This design was run with a modified .lib file in place of the original IHP SG13G2 PDK's. Gate delays, capacitances and power were changed (see the excerpt below), so these are not the results of the original IHP SG13G2. The PDK's .lef, .gds and wire RC files are unchanged.

==> config.mk <==
export PLATFORM = ihp-sg13g2
export DESIGN_NAME = xif_mem_responder
export DESIGN_NICKNAME = d
export VERILOG_FILES = /design/src/rtl/xif_mem_responder.sv
export SDC_FILE = /design/constraint.sdc
export NUM_CORES = 1
export LEC_CHECK = 0
export ABC_AREA = 1
export BUFFER_PORTS_ARGS = -buffer_cell sg13g2_buf_4
export CORE_UTILIZATION = 45
export CTS_CLUSTER_DIAMETER = 40
export DETAILED_ROUTE_END_ITERATION = 10
export GPL_ROUTABILITY_DRIVEN = 0
export LIB_FILES = /design/modified/sg13g2_stdcell_typ_1p20V_25C.lib
export MAX_ROUTING_LAYER = Metal4
export PLACE_DENSITY_LB_ADDON = 0.08
export SLEW_MARGIN = 20
export SYNTH_ARGS = -nofsm -noshare
export SYNTH_HDL_FRONTEND = slang
export SYNTH_SLANG_ARGS = --single-unit
export TNS_END_PERCENT = 50
==> constraint.sdc <==
create_clock -name clk -period 7.6 [get_ports clk]
set_input_delay 1.14 -clock clk [delete_from_list [all_inputs] [get_ports clk]]
set_output_delay 1.14 -clock clk [all_outputs]
set_load 0.03 [all_outputs]
==> src/rtl/xif_mem_responder.sv <==
// xif_mem_responder
//   Core-side responder for the CORE-V-XIF memory interface of rvfpm.
//   Takes FLW/FSW requests from the coprocessor and forwards them in order
//   onto an OBI-style data bus (req/gnt address phase, then in-order rvalid).
//   Each accepted request gets exactly one result, tagged with its id.
//   Misaligned or unsupported-size requests are answered locally with err=1
//   and never reach the bus.
//
// Ports
//   clk, rst            clock (rising edge), async active-high reset
//   mem_valid/ready     request handshake, mem_req = x_mem_req_t (82 bits)
//   mem_result_valid    one-cycle pulse qualifying mem_result = x_mem_result_t (38 bits)
//   bus_req/gnt         bus address phase; bus_we/addr/be/wdata held until gnt
//   bus_rvalid          in-order response, one per grant, with bus_rdata/bus_err
//   proto_err           sticky: bus_rvalid seen with nothing outstanding
//
// Handshakes: a transfer happens on a rising edge where valid and ready are
// both high; the initiator keeps its payload stable while valid && !ready.
// bus_req behaves as valid (held until bus_gnt); bus_rvalid and
// mem_result_valid are single-cycle pulses with no backpressure.
module xif_mem_responder #(
  parameter int DEPTH = 4
) (
  input  logic        clk,
  input  logic        rst,
  input  logic        mem_valid,
  output logic        mem_ready,
  input  logic [81:0] mem_req,
  output logic        mem_result_valid,
  output logic [37:0] mem_result,
  output logic        bus_req,
  output logic        bus_we,
  output logic [31:0] bus_addr,
  output logic [3:0]  bus_be,
  output logic [31:0] bus_wdata,
  input  logic        bus_gnt,
  input  logic        bus_rvalid,
  input  logic [31:0] bus_rdata,
  input  logic        bus_err,
  output logic        proto_err
);

  localparam int ID_W  = 4;
  localparam int PTR_W = $clog2(DEPTH);
  localparam int CNT_W = $clog2(DEPTH + 1);

  typedef struct packed {
    logic [ID_W-1:0] id;
    logic [31:0]     addr;
    logic [1:0]      mode;
    logic            we;
    logic [2:0]      size;
    logic [3:0]      be;
    logic [1:0]      attr;
    logic [31:0]     wdata;
    logic            last;
    logic            spec;
  } mem_req_t;

  typedef struct packed {
    logic [ID_W-1:0] id;
    logic [31:0]     rdata;
    logic            err;
    logic            dbg;
  } mem_result_t;

  typedef enum logic [1:0] {
    IDLE = 2'd0,
    REQ  = 2'd1,
    ERR  = 2'd2
  } state_t;

  state_t          state;
  state_t          state_next;
  mem_req_t        req;
  mem_result_t     result_q;
  logic [1:0]      size_mask;
  logic            bad;
  logic            accept;
  logic            push;
  logic            pop;
  logic [ID_W-1:0] req_id_q;
  logic [ID_W-1:0] fifo_id [DEPTH];
  logic            fifo_we [DEPTH];
  logic [PTR_W-1:0] wr_ptr;
  logic [PTR_W-1:0] rd_ptr;
  logic [CNT_W-1:0] count;
  logic            unused_req_fields;

  assign req        = mem_req;
  assign mem_result = result_q;

  // mode/attr/last/spec carry no meaning for this responder.
  assign unused_req_fields = ^{req.mode, req.attr, req.last, req.spec};

  // Low address bits that must be zero for the access size.
  always_comb begin
    case (req.size)
      3'd0:    size_mask = 2'b00;
      3'd1:    size_mask = 2'b01;
      default: size_mask = 2'b11;
    endcase
  end

  assign bad    = (req.size > 3'd2) || ((req.addr[1:0] & size_mask) != 2'b00);
  assign accept = mem_valid && mem_ready;
  assign push   = (state == REQ) && bus_gnt;
  // An rvalid with nothing outstanding is a bus protocol error, not a pop.
  assign pop    = bus_rvalid && (count != '0);

  // State register
  always_ff @(posedge clk or posedge rst) begin
    if (rst) state <= IDLE;
    else     state <= state_next;
  end

  // Next-state logic
  always_comb begin
    state_next = state;
    case (state)
      IDLE:    if (accept) state_next = bad ? ERR : REQ;
      REQ:     if (bus_gnt) state_next = IDLE;
      ERR:     state_next = IDLE;
      default: state_next = IDLE;
    endcase
  end

  // Output logic. A bad request is only taken with an empty FIFO so that its
  // error result can never land in the same cycle as a bus response result.
  always_comb begin
    bus_req   = (state == REQ);
    mem_ready = (state == IDLE) && (count < CNT_W'(DEPTH)) && !(bad && (count != '0));
  end

  // Bus address stage: loaded on a good accept, held through REQ until grant.
  always_ff @(posedge clk or posedge rst) begin
    if (rst) begin
      req_id_q  <= '0;
      bus_we    <= 1'b0;
      bus_addr  <= '0;
      bus_be    <= '0;
      bus_wdata <= '0;
    end else if (accept) begin
      req_id_q <= req.id;
      if (!bad) begin
        bus_we    <= req.we;
        bus_addr  <= req.addr;
        bus_be    <= req.be;
        bus_wdata <= req.wdata;
      end
    end
  end

  // Outstanding-transaction FIFO of {id, we}, pushed on grant, popped on rvalid.
  always_ff @(posedge clk or posedge rst) begin
    if (rst) begin
      wr_ptr <= '0;
      rd_ptr <= '0;
      count  <= '0;
      for (int i = 0; i < DEPTH; i++) begin
        fifo_id[i] <= '0;
        fifo_we[i] <= 1'b0;
      end
    end else begin
      if (push) begin
        fifo_id[wr_ptr] <= req_id_q;
        fifo_we[wr_ptr] <= bus_we;
        wr_ptr          <= wr_ptr + PTR_W'(1);
      end
      if (pop) rd_ptr <= rd_ptr + PTR_W'(1);
      case ({push, pop})
        2'b10:   count <= count + CNT_W'(1);
        2'b01:   count <= count - CNT_W'(1);
        default: count <= count;
      endcase
    end
  end

  // Result register. The error result is registered at accept time so it is
  // presented during the single ERR cycle.
  always_ff @(posedge clk or posedge rst) begin
    if (rst) begin
      mem_result_valid <= 1'b0;
      result_q         <= '0;
      proto_err        <= 1'b0;
    end else begin
      mem_result_valid <= 1'b0;
      if (accept && bad) begin
        mem_result_valid <= 1'b1;
        result_q         <= {req.id, 32'd0, 1'b1, 1'b0};
      end else if (pop) begin
        mem_result_valid <= 1'b1;
        result_q         <= {fifo_id[rd_ptr], (fifo_we[rd_ptr] ? 32'd0 : bus_rdata), bus_err, 1'b0};
      end
      if (bus_rvalid && (count == '0)) proto_err <= 1'b1;
    end
  end

endmodule

==> ihp-sg13g2_excerpts/config.mk <==
# Excerpt of ihp-sg13g2/config.mk
# A value set with ?= is a default, which the design's own settings replace.
export DONT_USE_CELLS += \
sg13g2_lgcp_1 \
sg13g2_sighold \
sg13g2_slgcp_1 \
sg13g2_dfrbp_2
export MIN_ROUTING_LAYER    ?= Metal2
export MAX_ROUTING_LAYER    ?= Metal5
==> ihp-sg13g2_excerpts/tech.lef <==
# Excerpt of ihp-sg13g2/lef/sg13g2_tech.lef
LAYER Metal2
  TYPE ROUTING ;
  DIRECTION VERTICAL ;
  PITCH 0.48 ;
  WIDTH 0.20 ;
END Metal2
LAYER Metal3
  TYPE ROUTING ;
  DIRECTION HORIZONTAL ;
  PITCH 0.42 ;
  WIDTH 0.20 ;
END Metal3
LAYER Metal4
  TYPE ROUTING ;
  DIRECTION VERTICAL ;
  PITCH 0.48 ;
  WIDTH 0.20 ;
END Metal4
LAYER Metal5
  TYPE ROUTING ;
  DIRECTION HORIZONTAL ;
  PITCH 0.42 ;
  WIDTH 0.20 ;
END Metal5
# Excerpt of ihp-sg13g2/lef/sg13g2_stdcell.lef
SITE CoreSite
  CLASS CORE ;
  SIZE 0.48 BY 3.78 ;
END CoreSite
==> ihp-sg13g2_excerpts/setRC.tcl <==
# Excerpt of ihp-sg13g2/setRC.tcl
# kohm/um and pF/um, for estimates until the routed wires are extracted.
set_layer_rc -layer Metal2 -resistance 2.53519E-03 -capacitance 1.69121E-04
set_layer_rc -layer Metal3 -resistance 1.54329E-03 -capacitance 1.82832E-04
set_layer_rc -layer Metal4 -resistance 6.31424E-04 -capacitance 1.66454E-04
set_layer_rc -layer Metal5 -resistance 6.84051E-04 -capacitance 8.57431E-05
set_wire_rc -signal -resistance 2.07259E-03 -capacitance 1.73072E-04
set_wire_rc -clock -resistance 2.48603E-03 -capacitance 1.44812E-04
==> ihp-sg13g2_excerpts/modified/cells.lib <==
/* modified .lib (not the original values) */
/* Excerpt of the modified library that the flow read. It holds, for a selection of cell families,
   the type with the most instances after synthesis of the first run. Some cells of the worst setup
   path after layout of the first run are included. Some of that path's arcs have their delay table,
   with only the index points near the path's slews and loads. Further tables are examples, with
   their first few index points only. Other cells, attributes and tables are omitted. */
/* /design/modified/sg13g2_stdcell_typ_1p20V_25C.lib (modified) */
library (sg13g2_stdcell_typ_1p20V_25C) {
  delay_model : table_lookup;
  capacitive_load_unit (1,pf);
  leakage_power_unit : "1pW";
  time_unit : "1ns";
  voltage_unit : "1V";
  nom_voltage : 1.2;
  power_lut_template (POWER_7x7ds1) {
    variable_1 : input_transition_time;
    variable_2 : total_output_net_capacitance;
  }
  lu_table_template (TIMING_DELAY_7x7ds1) {
    variable_1 : input_net_transition;
    variable_2 : total_output_net_capacitance;
  }
  power_lut_template (passive_POWER_7x1ds1) {
    variable_1 : input_transition_time;
  }
  cell (sg13g2_a21oi_1) {
    area : 9.072;
    cell_leakage_power : 238.112;
    pin (Y) {
      direction : "output";
      function : "!((A1*A2)+B1)";
      timing () {
        related_pin : "A1";
        timing_sense : negative_unate;
        timing_type : combinational;
        cell_rise (TIMING_DELAY_7x7ds1) {
          index_1 ("0.0186, 0.0966, 0.174");
          index_2 ("0.039, 0.0648");
          values ( \
            "0.19349, 0.300704", \
            "0.217166, 0.324557", \
            "0.237643, 0.345209" \
          );
        }
      }
    }
    pin (A1) {
      direction : "input";
      capacitance : 0.00313448;
      rise_capacitance : 0.00310536;
      fall_capacitance : 0.0031636;
    }
    pin (A2) {
      direction : "input";
      capacitance : 0.00317147;
      rise_capacitance : 0.00321965;
      fall_capacitance : 0.00312329;
    }
    pin (B1) {
      direction : "input";
      capacitance : 0.00299342;
      rise_capacitance : 0.00306675;
      fall_capacitance : 0.0029201;
    }
  }
  cell (sg13g2_and2_1) {
    area : 9.072;
    cell_leakage_power : 269.716;
    pin (X) {
      direction : "output";
      function : "(A*B)";
      timing () {
        related_pin : "A";
        timing_sense : positive_unate;
        timing_type : combinational;
        cell_rise (TIMING_DELAY_7x7ds1) {
          index_1 ("0.0186, 0.0966");
          index_2 ("0.001, 0.0234, 0.039");
          values ( \
            "0.0583418, 0.118872, 0.157331", \
            "0.0866687, 0.148056, 0.186447" \
          );
        }
      }
    }
    pin (A) {
      direction : "input";
      capacitance : 0.00246628;
      rise_capacitance : 0.00246804;
      fall_capacitance : 0.00246452;
    }
    pin (B) {
      direction : "input";
      capacitance : 0.00246004;
      rise_capacitance : 0.00251181;
      fall_capacitance : 0.00240826;
    }
  }
  cell (sg13g2_buf_1) {
    area : 7.2576;
    cell_leakage_power : 167.682;
    pin (X) {
      direction : "output";
      function : "A";
      timing () {
        related_pin : "A";
        timing_sense : positive_unate;
        timing_type : combinational;
        cell_rise (TIMING_DELAY_7x7ds1) {
          index_1 ("0.174, 0.3294, 0.6408");
          index_2 ("0.001, 0.0234");
          values ( \
            "0.0581213, 0.0956362", \
            "0.0744285, 0.113514", \
            "0.0963514, 0.139444" \
          );
        }
      }
    }
    pin (A) {
      direction : "input";
      capacitance : 0.00258026;
      rise_capacitance : 0.00261371;
      fall_capacitance : 0.00254682;
    }
  }
  cell (sg13g2_buf_4) {
    area : 14.5152;
    pin (X) {
      direction : "output";
      function : "A";
      timing () {
        related_pin : "A";
        timing_sense : positive_unate;
        timing_type : combinational;
        cell_rise (TIMING_DELAY_7x7ds1) {
          index_1 ("0.0186, 0.0966");
          index_2 ("0.001, 0.0936, 0.156");
          values ( \
            "0.0396831, 0.0820243, 0.106677", \
            "0.0630347, 0.106038, 0.130562" \
          );
        }
      }
    }
    pin (A) {
      direction : "input";
      capacitance : 0.00422045;
      rise_capacitance : 0.00439949;
      fall_capacitance : 0.00404143;
    }
  }
  cell (sg13g2_dfrbpq_1) {
    area : 48.9888;
    cell_leakage_power : 551.357;
    pin (Q) {
      direction : "output";
      function : "IQ";
      timing () {
        related_pin : "CLK";
        timing_sense : non_unate;
        timing_type : rising_edge;
        cell_rise (TIMING_DELAY_7x7ds1) {
          index_1 ("0.0186, 0.0966");
          index_2 ("0.001, 0.0234, 0.039");
          values ( \
            "0.0859716, 0.121856, 0.14568", \
            "0.106636, 0.142836, 0.166724" \
          );
        }
      }
    }
    pin (CLK) {
      direction : "input";
      capacitance : 0.00321283;
      rise_capacitance : 0.00344445;
      fall_capacitance : 0.00294261;
      internal_power () {
        rise_power (passive_POWER_7x1ds1) {
          index_1 ("0.0186, 0.0966");
          values ( \
            "0.00983165, 0.00948784" \
          );
        }
      }
    }
    pin (D) {
      direction : "input";
      capacitance : 0.00164676;
      rise_capacitance : 0.00163505;
      fall_capacitance : 0.00165848;
    }
    pin (RESET_B) {
      direction : "input";
      capacitance : 0.00590053;
      rise_capacitance : 0.00591204;
      fall_capacitance : 0.00589092;
    }
    ff (IQ,IQN) {
      clear : "RESET_B'";
      clocked_on : "CLK";
      next_state : "D";
    }
  }
  cell (sg13g2_inv_1) {
    area : 5.4432;
    cell_leakage_power : 88.2045;
    pin (Y) {
      direction : "output";
      function : "!(A)";
      timing () {
        related_pin : "A";
        timing_sense : negative_unate;
        timing_type : combinational;
        cell_rise (TIMING_DELAY_7x7ds1) {
          index_1 ("0.0186, 0.0966");
          index_2 ("0.001, 0.0234");
          values ( \
            "0.01748, 0.0721624", \
            "0.0338584, 0.108272" \
          );
        }
      }
    }
    pin (A) {
      direction : "input";
      capacitance : 0.00387106;
      rise_capacitance : 0.00394092;
      fall_capacitance : 0.00380121;
    }
  }
  cell (sg13g2_mux2_1) {
    area : 18.144;
    cell_leakage_power : 527.165;
    pin (X) {
      direction : "output";
      function : "(!S*A0)+(S*A1)";
      timing () {
        related_pin : "A0";
        timing_sense : positive_unate;
        timing_type : combinational;
        cell_rise (TIMING_DELAY_7x7ds1) {
          index_1 ("0.0186, 0.0966, 0.174");
          index_2 ("0.001, 0.0234, 0.039");
          values ( \
            "0.0474351, 0.0898365, 0.116489", \
            "0.068758, 0.111359, 0.138069", \
            "0.083268, 0.126405, 0.153201" \
          );
        }
      }
    }
    pin (A0) {
      direction : "input";
      capacitance : 0.00316983;
      rise_capacitance : 0.00321823;
      fall_capacitance : 0.00312141;
    }
    pin (A1) {
      direction : "input";
      capacitance : 0.00328846;
      rise_capacitance : 0.00333667;
      fall_capacitance : 0.00324024;
    }
    pin (S) {
      direction : "input";
      capacitance : 0.00575735;
      rise_capacitance : 0.00581011;
      fall_capacitance : 0.00570459;
    }
  }
  cell (sg13g2_nand2_1) {
    area : 7.2576;
    cell_leakage_power : 112.931;
    pin (Y) {
      direction : "output";
      function : "!(A*B)";
      internal_power () {
        related_pin : "B";
        rise_power (POWER_7x7ds1) {
          index_1 ("0.0186, 0.0966, 0.174");
          index_2 ("0.001, 0.0234, 0.039");
          values ( \
            "0.00153452, 0.00165058, 0.00163117", \
            "0.00141451, 0.0015435, 0.00154758", \
            "0.00150603, 0.00149498, 0.00152418" \
          );
        }
      }
    }
    pin (A) {
      direction : "input";
      capacitance : 0.00401144;
      rise_capacitance : 0.00406942;
      fall_capacitance : 0.00395347;
    }
    pin (B) {
      direction : "input";
      capacitance : 0.00413959;
      rise_capacitance : 0.00430348;
      fall_capacitance : 0.00397568;
    }
  }
  cell (sg13g2_nand3_1) {
    area : 9.072;
    pin (Y) {
      direction : "output";
      function : "!(A*B*C)";
      timing () {
        related_pin : "B";
        timing_sense : negative_unate;
        timing_type : combinational;
        cell_fall (TIMING_DELAY_7x7ds1) {
          index_1 ("0.0186, 0.0966, 0.174");
          index_2 ("0.0234, 0.039, 0.0648");
          values ( \
            "0.133937, 0.199967, 0.30914", \
            "0.158376, 0.22474, 0.334042", \
            "0.180774, 0.248296, 0.357983" \
          );
        }
      }
    }
    pin (A) {
      direction : "input";
      capacitance : 0.00400288;
      rise_capacitance : 0.00405288;
      fall_capacitance : 0.00395288;
    }
    pin (B) {
      direction : "input";
      capacitance : 0.00418319;
      rise_capacitance : 0.00432972;
      fall_capacitance : 0.00403666;
    }
    pin (C) {
      direction : "input";
      capacitance : 0.00414105;
      rise_capacitance : 0.00430935;
      fall_capacitance : 0.00397275;
    }
  }
  cell (sg13g2_nor2_1) {
    area : 7.2576;
    cell_leakage_power : 134.336;
    pin (Y) {
      direction : "output";
      function : "!(A+B)";
      timing () {
        related_pin : "A";
        timing_sense : negative_unate;
        timing_type : combinational;
        cell_rise (TIMING_DELAY_7x7ds1) {
          index_1 ("0.0186, 0.0966, 0.174");
          index_2 ("0.001, 0.0234");
          values ( \
            "0.0289441, 0.119313", \
            "0.0452713, 0.140788", \
            "0.0541429, 0.159525" \
          );
        }
      }
    }
    pin (A) {
      direction : "input";
      capacitance : 0.00389207;
      rise_capacitance : 0.00385559;
      fall_capacitance : 0.00392855;
    }
    pin (B) {
      direction : "input";
      capacitance : 0.0037364;
      rise_capacitance : 0.00383075;
      fall_capacitance : 0.00364204;
    }
  }
  cell (sg13g2_o21ai_1) {
    area : 9.072;
    cell_leakage_power : 219.087;
    pin (Y) {
      direction : "output";
      function : "!((A1+A2)*B1)";
      timing () {
        related_pin : "A1";
        timing_sense : negative_unate;
        timing_type : combinational;
        cell_rise (TIMING_DELAY_7x7ds1) {
          index_1 ("0.0186, 0.0966");
          index_2 ("0.001, 0.0234, 0.039");
          values ( \
            "0.0421101, 0.140885, 0.20852", \
            "0.0600694, 0.1613, 0.229113" \
          );
        }
      }
      internal_power () {
        related_pin : "B1";
        rise_power (POWER_7x7ds1) {
          index_1 ("0.0186, 0.0966, 0.174");
          index_2 ("0.001, 0.0234, 0.039");
          values ( \
            "0.00134639, 0.00175468, 0.00174862", \
            "0.00122446, 0.00156704, 0.00159802", \
            "0.00134234, 0.00145203, 0.00156044" \
          );
        }
      }
    }
    pin (A1) {
      direction : "input";
      capacitance : 0.00387728;
      rise_capacitance : 0.00398381;
      fall_capacitance : 0.00377076;
    }
    pin (A2) {
      direction : "input";
      capacitance : 0.00384169;
      rise_capacitance : 0.00405667;
      fall_capacitance : 0.00362671;
    }
    pin (B1) {
      direction : "input";
      capacitance : 0.00369107;
      rise_capacitance : 0.00379456;
      fall_capacitance : 0.00358759;
    }
  }
  cell (sg13g2_tielo) {
    area : 7.2576;
    cell_leakage_power : 99.4986;
    pin (L_LO) {
      direction : "output";
      function : "0";
    }
  }
  cell (sg13g2_xnor2_1) {
    area : 14.5152;
    cell_leakage_power : 434.33;
    pin (Y) {
      direction : "output";
      function : "!(A^B)";
      timing () {
        related_pin : "A";
        timing_sense : non_unate;
        timing_type : combinational;
        cell_rise (TIMING_DELAY_7x7ds1) {
          index_1 ("0.0186, 0.0966");
          index_2 ("0.001, 0.0234, 0.039");
          values ( \
            "0.0288299, 0.0987999, 0.146464", \
            "0.043427, 0.115849, 0.163706" \
          );
        }
      }
    }
    pin (A) {
      direction : "input";
      capacitance : 0.00567801;
      rise_capacitance : 0.00571153;
      fall_capacitance : 0.00564449;
    }
    pin (B) {
      direction : "input";
      capacitance : 0.00513919;
      rise_capacitance : 0.00516071;
      fall_capacitance : 0.00511768;
    }
  }
}
(results with the modified .lib)
Word level (Yosys, flattened, before mapping)

Index checks and enable logic that the tools add are counted.

Output and inout bits: 111
Register bits after elaboration: 142
Input bits: 120

$lt $le $gt $ge: 5
Reductions and logical operators: 20
Multiplexer cells: 23
Add/subtract/negate cells: 4
Eq/ne operators: 6
Bitwise operators: 4

Operator list:

| operator            | count |
|---|---|
| $mux 38             | 2 |
| $mux 32             | 1 |
| $bwmux 16           | 1 |
| $mux 4              | 3 |
| $logic_and 1x1->1   | 9 |
| $bmux 4 s2          | 1 |
| $demux 4 s2         | 1 |
| $pmux 2 s2          | 2 |
| $ge 3x3->1 const B  | 2 |
| $logic_not 3->1     | 2 |
| $mux 2              | 3 |
| $not 2->3           | 2 |
| $pmux 3 s2          | 1 |
| $reduce_bool 2->1   | 3 |
| $mux 1              | 5 |
| $add 2x1->2 const B | 2 |
| $bwmux 4            | 1 |
| $eq 2x1->1 const B  | 2 |
| $reduce_and 2->1    | 2 |
| $add 3x1->3 const B | 1 |
| $eq 3x1->1 const B  | 1 |
| $gt 3x2->1 const B  | 1 |
| $lt 3x1->1 const B  | 1 |
| $lt 3x3->1 const B  | 1 |
| 12 further kinds    | 12 |

Depth between registers and ports, before layout

Gate-level depths: netlist of the first run.

Word-level depth: 11
Depth in mapped cells: 10
Depth with buffers taken out: 8

Least setup slack after synthesis of the first run

OpenSTA, ideal clock, no wires.

Path type: input -> output
From: input port mem_req[47]
To: output port mem_ready
Setup slack: 4.901 ns
Required time: 6.460 ns
Arrival time: 1.559 ns
Cell stages on the path: 5
Cell sequence: o21ai_1 nand3_1 a21oi_1 buf_2 buf_1

Cells in the longest elaborated chain, start to end: 6

RTL lines:

| item              | RTL line | source |
|---|---|---|
| from (decl)       | 28       | `input logic [81:0] mem_req,` |
| $and 2x2->2       | 105      | `assign bad = (req.size > 3'd2) \|\| ((req.addr[1:0] & size_mask) != 2'b00);` |
| $reduce_bool 2->1 | 105      |  |
| $logic_or 1x1->1  | 105      |  |
| $logic_and 1x1->1 | 132      | `mem_ready = (state == IDLE) && (count < CNT_W'(DEPTH)) && !(bad && (count != '0));` |
| $logic_not 1->1   | 132      |  |
| $logic_and 1x1->1 | 132      |  |
| to (decl)         | 27       | `output logic mem_ready,` |

No other way between the ends.

Final worst setup path of the first run

Same ends and word-level chain as after synthesis.

The excerpt's cells in the synthesized netlist of the first run

Cells by type:

| cell                          | count | area (µm²) |
|---|---|---|
| nand2_1                       | 202   | 1466.0 |
| dfrbpq_1                      | 141   | 6907.4 |
| o21ai_1                       | 60    | 544.3 |
| inv_1                         | 52    | 283.0 |
| buf_1                         | 26    | 188.7 |
| nor2_1                        | 17    | 123.4 |
| nand3_1                       | 14    | 127.0 |
| a21oi_1                       | 12    | 108.9 |
| buf_4                         | 9     | 130.6 |
| xnor2_1                       | 6     | 87.1 |
| mux2_1                        | 1     | 18.1 |
| and2_1                        | 1     | 9.1 |
| tielo                         | 1     | 7.3 |
| types not in the excerpt (15) | 102   | 1101.3 |
| all cells                     | 644   | 11102.3 |

Slew, load and delay along the final worst setup path of the first run

Loads are pin plus wire capacitance. Wire resistance can move a delay away from a plain table lookup.

Path type: input -> output
Arrival at the input port: 1.1400 ns

Arcs:

| cell    | timing arc | transitions  | wire delay to the input (ns) | input slew (ns) | fanout | load (pF) | arc delay (ns) |
|---|---|---|---|---|---|---|---|
| buf_4   | A -> X     | fall -> fall | 0.0001                       | 0.0001          | 2      | 0.0104    | 0.0336 |
| o21ai_1 | A1 -> Y    | fall -> rise | 0.0001                       | 0.0124          | 1      | 0.0060    | 0.0627 |
| nand3_1 | B -> Y     | rise -> fall | 0.0000                       | 0.0579          | 3      | 0.0248    | 0.1520 |
| a21oi_1 | A1 -> Y    | fall -> rise | 0.0007                       | 0.1568          | 8      | 0.0416    | 0.2434 |
| buf_1   | A -> X     | rise -> rise | 0.0001                       | 0.2591          | 3      | 0.0232    | 0.1048 |
| buf_4   | A -> X     | rise -> rise | 0.0006                       | 0.0575          | 1      | 0.0348    | 0.0666 |

Arrival time: 1.8053 ns
Required time: 6.4600 ns
Setup slack: 4.6547 ns

(results with the modified .lib)
==> results.sh, run 1 <==
export IMPL_tritoncts_num_buffers=49
export IMPL_crit_arrival_ps=1810
export IMPL_diodes=0
export IMPL_vdd_ir_drop_worst_uv=6430
export IMPL_internal_power_uw=2200
export IMPL_worstPathCellList="buf_4 > o21ai_1 > nand3_1 > a21oi_1 > buf_1 > buf_4"
export IMPL_outcome="complete, but fails checks"
export IMPL_rr_endpoint="bus_addr[19]"
export IMPL_synth_top_cell_area_share=0.622
export IMPL_route_metal4_wl_um=385
export IMPL_rr_startpoint="state[1]"
export IMPL_clock_tree_root_cell="buf_8"
export IMPL_placement_io_buffers=223
export IMPL_syn_inst=644
export IMPL_syn_nets=764
export IMPL_final_setup_worst_slack_ps=4650
export IMPL_p_total_uw=3270
export IMPL_totalWireLength_um=25600
export IMPL_tns_ps=0
export IMPL_cts_path_max_buffers=3
export IMPL_drt_initial_drc_count=318
export IMPL_swShare=0.326
export IMPL_placeableCoreArea_mm2=0.0243
export IMPL_grt_overflow_total=0
export IMPL_ys_seq_area_frac=0.622
export IMPL_sequentialPowerShare=0.446
export IMPL_dieArea_mm2=0.0369
export IMPL_avgSynthCellArea_um2=17.2
export IMPL_hold_ws_ps=163
export IMPL_vias_after_detailed_routing=5353
export IMPL_groute_usage_overall=0.130
export IMPL_io_pins=231
export IMPL_nWellTaps=0
export IMPL_post_cts_resized=0
export IMPL_r2r_slack_ps=6410
export IMPL_cpMostUsedCell="buf_4"
export IMPL_fmaxAchievable_ghz=0.340
export IMPL_yosys_area_share_xor_xnor=0.00915
export IMPL_post_dp_hpwl_um=20500
export IMPL_drtAntennaViolNets=0
export IMPL_area_growth_synth_to_final_pct=45.5
export IMPL_die_width_um=192
export IMPL_slew_headroom=0.893
export IMPL_power_leakage_uw=1.03
export IMPL_cell_count_of_the_worst_reg_to_reg_path=10
export IMPL_clock_tree_from_tritoncts="built"
export IMPL_drtPass1Iterations=4
export IMPL_failing_checks="fanout limit"
export IMPL_synth_main_ff_cell="dfrbpq_1"
export IMPL_fin_crit_ps=2950
export IMPL_cts_hold_fix_buffers=0
export IMPL_synthesis_area_mm2=0.0111
export IMPL_post_drt_wl_per_cell_um=26.5
export IMPL_end_kind="primary output"
export IMPL_setup_worst_path_end="mem_ready"
export IMPL_place_worst_setup_slack_ps=4640
export IMPL_worst_setup_path_type="input pin to primary output"
export IMPL_final_max_slew_viol_count=0
export IMPL_synth_compound_gate_area_share=0.0623
export IMPL_post_cts_setup_buffer_count=0
export IMPL_synth_comb_area_leader="simple AND/OR/NAND/NOR gates"
export IMPL_number_of_synthesis_warnings=1
export IMPL_netSwitchingPower_uw=1070
export IMPL_fanout_violations=1
export IMPL_die_y_um=192
export IMPL_clockPowerShare=0.258
export IMPL_critPathMaxStageDelay_ps=240
export IMPL_cap_violations=0
export IMPL_synth_simple_gate_area_share=0.242
export IMPL_yosys_register_bits=141
export IMPL_finalHoldViolations=0
export IMPL_antenna_found_initial=0
export IMPL_critPathLaunch="mem_req[47]"
export IMPL_reg_clk_slew_reported_paths_ps=10
export IMPL_timing_worst_slew_pin_value_ps=267
export IMPL_grt_setup_unrepaired="false"
export IMPL_timing_hold_worst_class="flop to flop"
export IMPL_num_fill_cells=1178
export IMPL_numClockSinks=141
export IMPL_synth_distinct_cells=28
export IMPL_timing_critical_path_from_type="input pin"
export IMPL_mostFrequentLayoutCell="buf_4"
export IMPL_detail_route_vias_per_cell=5.54
export IMPL_clock_tree_htree_level_count=5
export IMPL_synthTopCellsByArea="dfrbpq_1 (62%), nand2_1 (13%), nand4_1 (6.9%)"
export IMPL_drt_drc_violations_left=0
export IMPL_first_global_vias=5735
export IMPL_worst_path_fanout_max=8
export IMPL_crit_required_ps=6460
export IMPL_timing_clock_skew_ps=9.08
export IMPL_crit_path_top_delay_cell="a21oi_1"
export IMPL_post_route_period_util=0.388
export IMPL_share_of_final_layout_standard_cells_stronger_than_drive_strength_1=0.308
export IMPL_start_util=0.458
export IMPL_wire_length_of_the_first_global_routing_pass_um=39400
export IMPL_placement_rows=41
export IMPL_insertion_delay_ps=200
export IMPL_grt_start_max_net_pins=17
export IMPL_design_final_nets=1075
export IMPL_setup_viol_count_final=0
export IMPL_p_per_area_mw_per_mm2=203
export IMPL_wl_metal3_um=11200
export IMPL_synth_top_area_cell="dfrbpq_1"
export IMPL_comb_power_share=0.296
export IMPL_synth_mux_area_fraction=0.00163
export IMPL_route_top_layer_used="Metal4"
export IMPL_layout_cells_most_common_list="buf_4 (223), nand2_1 (202), dfrbpq_1 (141), buf_1 (80), nand4_1 (70)"
export IMPL_metal2Wirelength_um=14000
## kinds of logic after synthesis
| kind of cell | after synthesis |
|---|---|
| other cells | 1 |
| xor+xnor | 7 |
| simple gates | 322 |
| buf+inv | 97 |
| compound gates | 75 |
| flops | 141 |
| mux | 1 |
## power by group through the flow
stage | Combinational (uW) | Sequential [uW] | Clock, uW
4_1_cts | 980 | 1460 | 852
6_report | 969 | 1460 | 844
3_3_place_gp | 961 | 1460 | 0
3_5_place_dp | 977 | 1460 | 0
5_1_grt | 1050 | 1490 | 888
2_1_floorplan | 304 | 1670 | 0
## final cells by class
class,count,area [um2],area share
tie cells,1,7.26,0.000449
flip-flops and latches,141,6910,0.428
multi-input cells,405,3490,0.216
repair buffers,303,3820,0.236
clock buffers,62,1620,0.100
inverters,54,301,0.0186
## per-layer routing
metal,up-vias,GRT usage
Metal5,-,-
Metal3,74,0.144
Metal4,0,0
Metal2,2423,0.241
Metal1,2856,-
## worst max-delay path: cells and delay by family
| kind | cells | cell delay (ps) |
|---|---|---|
| buffers and inverters | 3 | 200 |
| and+or+nand+nor | 1 | 150 |
| AOI/OAI and AO/OA | 2 | 300 |
## worst min path at each step
stage          startpoint         end  slack [ps]  cells after the start
6_report        proto_err   proto_err         160                      1
5_1_grt        fifo_we[2]  fifo_we[2]         170                      2
4_1_cts        fifo_we[2]  fifo_we[2]         160                      2
3_5_place_dp   fifo_we[2]  fifo_we[2]         160                      2
3_3_place_gp     count[0]    count[0]         160                      1
2_1_floorplan    count[0]    count[0]         150                      1
## metrics by stage
step / instance area [um2] / instances / utilization
floorplan: 11100 / 644 / -
global placement: 14500 / 904 / 0.599
detailed placement: 14500 / 904 / 0.599
CTS: 16200 / 966 / 0.666
global route: 16200 / 966 / 0.666
finish: 16200 / 966 / 0.666
## registers in the layout, indices dropped and copies added (netlist names), 3 cells and up
register and flops:
mem_result 37, bus_addr 32, bus_wdata 32, fifo_id 16
bus_be 4, fifo_we 4, req_id_q 4, count 3
## cells in the mapped netlist, types with 2 or more instances
| master | n |
|---|---|
| nor2b_2 | 2 |
| buf_4 | 9 |
| buf_1 | 26 |
| nor3_2 | 2 |
| o21ai_1 | 60 |
| nor2_1 | 17 |
| a21oi_1 | 12 |
| inv_1 | 52 |
| nand2_2 | 5 |
| buf_2 | 8 |
| nor2b_1 | 6 |
| xnor2_1 | 6 |
| nand2_1 | 202 |
| nand3_1 | 14 |
| dfrbpq_1 | 141 |
| nand4_1 | 70 |
Power figures use the tool's default switching activity.
==> inputs of run 2 (changes only) <==
- ABC_AREA: 1 -> 0
- clock period: 7.6 -> 2.85 ns (I/O delays scaled with it)
(results with the modified .lib)
==> results.sh, run 2 <==
export IMPL_numClockSinks=141
export IMPL_critPathLaunch="mem_req[46]"
export IMPL_mostFrequentLayoutCell="buf_4"
export IMPL_grt_setup_unrepaired="false"
export IMPL_yosysMostFrequentCell="dfrbpq_1"
export IMPL_tns_ps=0
export IMPL_reg_clk_slew_reported_paths_ps=10
export IMPL_drt_initial_drc_count=190
export IMPL_cell_count_of_the_worst_reg_to_reg_path=8
export IMPL_route_metal4_wl_um=260
export IMPL_drtAntennaViolNets=0
export IMPL_die_width_um=191
export IMPL_ys_seq_area_frac=0.634
export IMPL_cts_hold_fix_buffers=0
export IMPL_tritoncts_num_buffers=49
export IMPL_synth_distinct_cells=35
export IMPL_diodes=0
export IMPL_finish_utilization=0.666
export IMPL_dieArea_mm2=0.0363
export IMPL_hp_start="proto_err"
export IMPL_groute_usage_overall=0.130
export IMPL_p_per_area_mw_per_mm2=527
export IMPL_post_route_period_util=0.498
export IMPL_cts_path_max_buffers=3
export IMPL_post_dp_hpwl_um=19800
export IMPL_r2r_slack_ps=1770
export IMPL_hold_ws_ps=168
export IMPL_rr_endpoint="mem_result[11]"
export IMPL_yosys_top_cells_count="dfrbpq_1 (141), mux2_1 (85), nand2_1 (41)"
export IMPL_num_fill_cells=1053
export IMPL_synth_main_ff_cell="dfrbpq_1"
export IMPL_timing_worst_slew_pin_value_ps=258
export IMPL_layout_cells_most_common_list="buf_4 (223), dfrbpq_1 (141), mux2_1 (85), buf_1 (52), nand2_1 (41)"
export IMPL_share_of_final_layout_standard_cells_stronger_than_drive_strength_1=0.408
export IMPL_die_y_um=191
export IMPL_syn_inst=441
export IMPL_vias_after_detailed_routing=4349
export IMPL_slew_headroom=0.897
export IMPL_worst_setup_path_type="input pin to primary output"
export IMPL_io_pins=231
export IMPL_detail_route_vias_per_cell=5.82
export IMPL_metal2Wirelength_um=13600
export IMPL_timing_clock_skew_ps=4.60
export IMPL_clock_tree_htree_level_count=5
export IMPL_power_leakage_uw=1.05
export IMPL_first_global_vias=4846
export IMPL_rr_startpoint="count[0]"
export IMPL_setup_viol_count_final=0
export IMPL_clock_tree_from_tritoncts="built"
export IMPL_drt_drc_violations_left=0
export IMPL_placement_io_buffers=223
export IMPL_timing_hold_worst_class="flop to flop"
export IMPL_synthTopCellsByArea="dfrbpq_1 (63%), mux2_1 (14%), o21ai_1 (3.3%)"
export IMPL_synthesis_area_mm2=0.0109
export IMPL_wl_metal3_um=11300
export IMPL_wire_length_of_the_first_global_routing_pass_um=37600
export IMPL_fanout_violations=1
export IMPL_area_growth_synth_to_final_pct=43.2
export IMPL_synth_top_area_cell="dfrbpq_1"
export IMPL_vdd_ir_drop_worst_uv=11900
export IMPL_crit_arrival_ps=990
export IMPL_fin_crit_ps=1420
export IMPL_nWellTaps=0
export IMPL_post_drt_wl_per_cell_um=33.6
export IMPL_post_cts_resized=0
export IMPL_outcome="complete, but fails checks"
export IMPL_largest_register_ffs=37
export IMPL_drtPass1Iterations=4
export IMPL_finalHoldViolations=0
export IMPL_placement_rows=40
export IMPL_start_util=0.465
export IMPL_end_kind="primary output"
export IMPL_clock_tree_root_cell="buf_8"
export IMPL_post_cts_setup_buffer_count=0
export IMPL_fmaxAchievable_ghz=0.704
export IMPL_syn_nets=561
export IMPL_antenna_found_initial=0
export IMPL_insertion_delay_ps=200
export IMPL_final_max_slew_viol_count=0
export IMPL_timing_critical_path_from_type="input pin"
export IMPL_placeableCoreArea_mm2=0.0234
export IMPL_failing_checks="fanout limit"
export IMPL_crit_required_ps=2420
export IMPL_setup_worst_path_end="mem_ready"
export IMPL_grt_overflow_total=0
export IMPL_avgSynthCellArea_um2=24.7
export IMPL_place_worst_setup_slack_ps=1300
export IMPL_number_of_synthesis_warnings=1
export IMPL_grt_start_max_net_pins=17
export IMPL_yosys_register_bits=141
export IMPL_synth_top_cell_area_share=0.634
export IMPL_final_setup_worst_slack_ps=1430
export IMPL_totalWireLength_um=25100
export IMPL_worst_path_fanout_max=3
export IMPL_cap_violations=0
export IMPL_design_final_nets=856
==> run 2: cell type report <==
type                       count  area [um2]  share of cell area
inverter                      10        54.4             0.00349
tie                            1        7.26            0.000465
timing repair buffer         275        3610               0.232
clock buffer                  62        1620               0.104
sequential                   141        6910               0.442
multi-input combinational    258        3410               0.218
==> run 2: per-stage QoR <==
stage / total power (uW) / std cells / instance area (um2)
after CTS: 8290 / 747 / 15600
after floorplan: 5040 / 441 / 10900
after global placement: 5940 / 685 / 14000
after detailed placement: 5990 / 685 / 14000
after global routing: 8570 / 747 / 15600
final: 8230 / 747 / 15600
==> run 2: how the worst min path moves through the flow <==
stage,slack [ps],cells after the start,to
final,170,2,proto_err
after floorplan,150,1,count[1]
after CTS,170,2,mem_result[31]
after global routing,180,2,mem_result[33]
after detailed placement,170,2,mem_result[31]
after global placement,160,1,count[1]
==> run 2: power breakdown <==
group          switching [uW]  total (uW)  internal (uW)
clock network             782        2250           1470
logic                    1270        2250            978
registers                 377        3730           3350
==> run 2: cell families after synthesis <==
kind of cell	count (synthesis)	synth area share
muxes	99	0.175
and+or+nand+nor	102	0.0842
xor gates and xnor gates	7	0.00932
buffers and inverters	41	0.0534
AOI/OAI and AO/OA	50	0.0434
other	1	0.000666
DFF	141	0.634
==> run 2: critical path, stage by stage <==
cell and delay, ps:
buf_4 40, or3_1 170, a21oi_1 130, nor2_1 50, nor4_1 100, buf_4 80
==> run 2: metal layers <==
| metal | global-route usage | part of all wire | vias to the layer above |
|---|---|---|---|
| Metal1 | - | - | 2260 |
| Metal2 | 0.237 | 0.54 | 2044 |
| Metal3 | 0.146 | 0.45 | 45 |
| Metal4 | 0.00135 | 0.010 | 0 |
| Metal5 | - | 0 | - |
==> inputs of run 3 (changes only) <==
- ABC_AREA: 0 -> 1
- clock period: 2.85 -> 1.21 ns (I/O delays scaled with it)
(results with the modified .lib)
==> results.sh, run 3 (synthesis gave the netlist of run 1 again) <==
export IMPL_p_per_area_mw_per_mm2=1260
export IMPL_end_kind="primary output"
export IMPL_crit_required_ps=1030
export IMPL_groute_usage_overall=0.133
export IMPL_dpl_cell_count=917
export IMPL_post_drt_wl_per_cell_um=26.5
export IMPL_metal2Wirelength_um=14200
export IMPL_antenna_found_initial=0
export IMPL_placed_cell_area_mm2=0.0146
export IMPL_post_cts_resized=0
export IMPL_route_metal4_wl_um=252
export IMPL_cell_count_of_the_worst_reg_to_reg_path=8
export IMPL_design_final_nets=1088
export IMPL_post_route_period_util=0.800
export IMPL_whs_path_depth=3
export IMPL_cts_path_max_buffers=3
export IMPL_final_cell_count_no_fill=979
export IMPL_layout_cells_most_common_list="buf_4 (224), nand2_1 (202), dfrbpq_1 (141), buf_1 (86), nand4_1 (70)"
export IMPL_post_cts_setup_buffer_count=0
export IMPL_nWellTaps=0
export IMPL_crit_arrival_ps=790
export IMPL_r2r_slack_ps=330
export IMPL_cts_hold_fix_buffers=0
export IMPL_drtAntennaViolNets=0
export IMPL_cap_violations=0
export IMPL_grt_setup_unrepaired="false"
export IMPL_vdd_ir_drop_worst_uv=15700
export IMPL_largest_register_ffs=37
export IMPL_comb_power_share=0.297
export IMPL_start_util=0.458
export IMPL_first_global_vias=5852
export IMPL_die_width_um=192
export IMPL_final_max_slew_viol_count=0
export IMPL_vias_after_detailed_routing=5382
export IMPL_placement_rows=41
export IMPL_clock_tree_root_cell="buf_8"
export IMPL_path_delay_family="buffers and inverters"
export IMPL_fanout_violations=1
export IMPL_worst_path_stages=5
export IMPL_outcome="complete, but fails checks"
export IMPL_failing_checks="fanout limit"
export IMPL_final_cell_area_mm2=0.0163
export IMPL_wl_metal3_um=11500
export IMPL_power_leakage_uw=1.01
export IMPL_reg_clk_slew_reported_paths_ps=10
export IMPL_final_setup_worst_slack_ps=242
export IMPL_numClockSinks=141
export IMPL_tns_ps=0
export IMPL_internal_power_uw=13900
export IMPL_worstPathCellList="nor3_1 > inv_1 > a21oi_1 > buf_2 > buf_4"
export IMPL_num_fill_cells=1179
export IMPL_drt_drc_violations_left=0
export IMPL_wire_length_of_the_first_global_routing_pass_um=40000
export IMPL_diodes=0
export IMPL_die_y_um=192
export IMPL_critPathMaxStageDelay_ps=160
export IMPL_detail_route_vias_per_cell=5.50
export IMPL_grt_overflow_total=0
export IMPL_timing_hold_worst_class="input pin to flop"
export IMPL_netSwitchingPower_uw=6700
export IMPL_clockPowerShare=0.257
export IMPL_cp_buffers_inverters=3
export IMPL_setup_viol_count_final=0
export IMPL_fin_crit_ps=968
export IMPL_timing_clock_skew_ps=11.9
export IMPL_insertion_delay_ps=210
export IMPL_clock_tree_htree_level_count=5
export IMPL_drt_initial_drc_count=254
export IMPL_tritoncts_num_buffers=49
export IMPL_sequentialPowerShare=0.446
export IMPL_clock_tree_from_tritoncts="built"
export IMPL_drtPass1Iterations=4
export IMPL_area_growth_synth_to_final_pct=46.5
export IMPL_timing_worst_slew_pin_value_ps=236
export IMPL_post_dp_hpwl_um=21000
export IMPL_fmaxAchievable_ghz=1.03
export IMPL_grt_start_max_net_pins=17
export IMPL_finish_utilization=0.671
export IMPL_worst_path_fanout_max=8
export IMPL_io_pins=231
export IMPL_worst_setup_path_type="flop to primary output"
export IMPL_totalWireLength_um=25900
export IMPL_placement_io_buffers=223
export IMPL_dieArea_mm2=0.0369
export IMPL_timing_critical_path_from_type="flop"
export IMPL_slew_headroom=0.906
export IMPL_crit_path_top_delay_cell="a21oi_1"
export IMPL_placeableCoreArea_mm2=0.0243
export IMPL_finalHoldViolations=0
export IMPL_mostFrequentLayoutCell="buf_4"
export IMPL_place_worst_setup_slack_ps=200
export IMPL_swShare=0.326
export IMPL_share_of_final_layout_standard_cells_stronger_than_drive_strength_1=0.313
[run 3: changes by cell type in the layout (fill, tap and decap cells not counted), moves of 20 or more]
cell     previous run  this run
o21ai_1            40        60
nand4_1             0        70
inv_1              10        51
buf_1              52        86
mux2_1             85         1
nand2_1            41       202
[run 3: per-layer routing]
layer	vias up	track usage	share of wire
Metal1	2899	-	-
Metal3	52	0.150	0.44
Metal4	0	0	0.0097
Metal2	2431	0.244	0.55
Metal5	-	-	0
[run 3: metrics by stage]
step	power [uW]	hold WS (ps)
6_report	20600	75.0
5_1_grt	21500	55.4
4_1_cts	20700	56.9
3_5_place_dp	15400	161
3_3_place_gp	15200	155
2_1_floorplan	12400	149
[run 3: final timing paths]
path	startpoint	to
worst max-delay path	count[2]	mem_ready
worst min-delay path	bus_rdata[18]	mem_result[20]
worst max register to register	count[0]	count[1]
worst min register to register	fifo_we[2]	fifo_we[2]
max in group asynchronous	rst	mem_result[20]
min in group asynchronous	rst	mem_result[5]
[run 3: layout make-up]
cell class	instances	area (um2)	share of cell area
multi-input cells	405	3490	0.215
flip-flops and latches	141	6910	0.425
repair buffers	316	3930	0.242
inverters	54	307	0.0188
clock buffers	62	1620	0.0997
tie cells	1	7.26	0.000446
[run 3: tightest hold or removal path, cell delays in order]
cell and delay, ps:
buf_4 30, nand2_1 20, o21ai_1 20
[run 3: power groups by stage]
stage	clock network (uW)	logic (uW)	registers (uW)
floorplan	0	1910	10500
global placement	0	6070	9140
detailed placement	0	6170	9200
CTS	5330	6180	9200
global route	5580	6600	9340
finish	5290	6110	9170
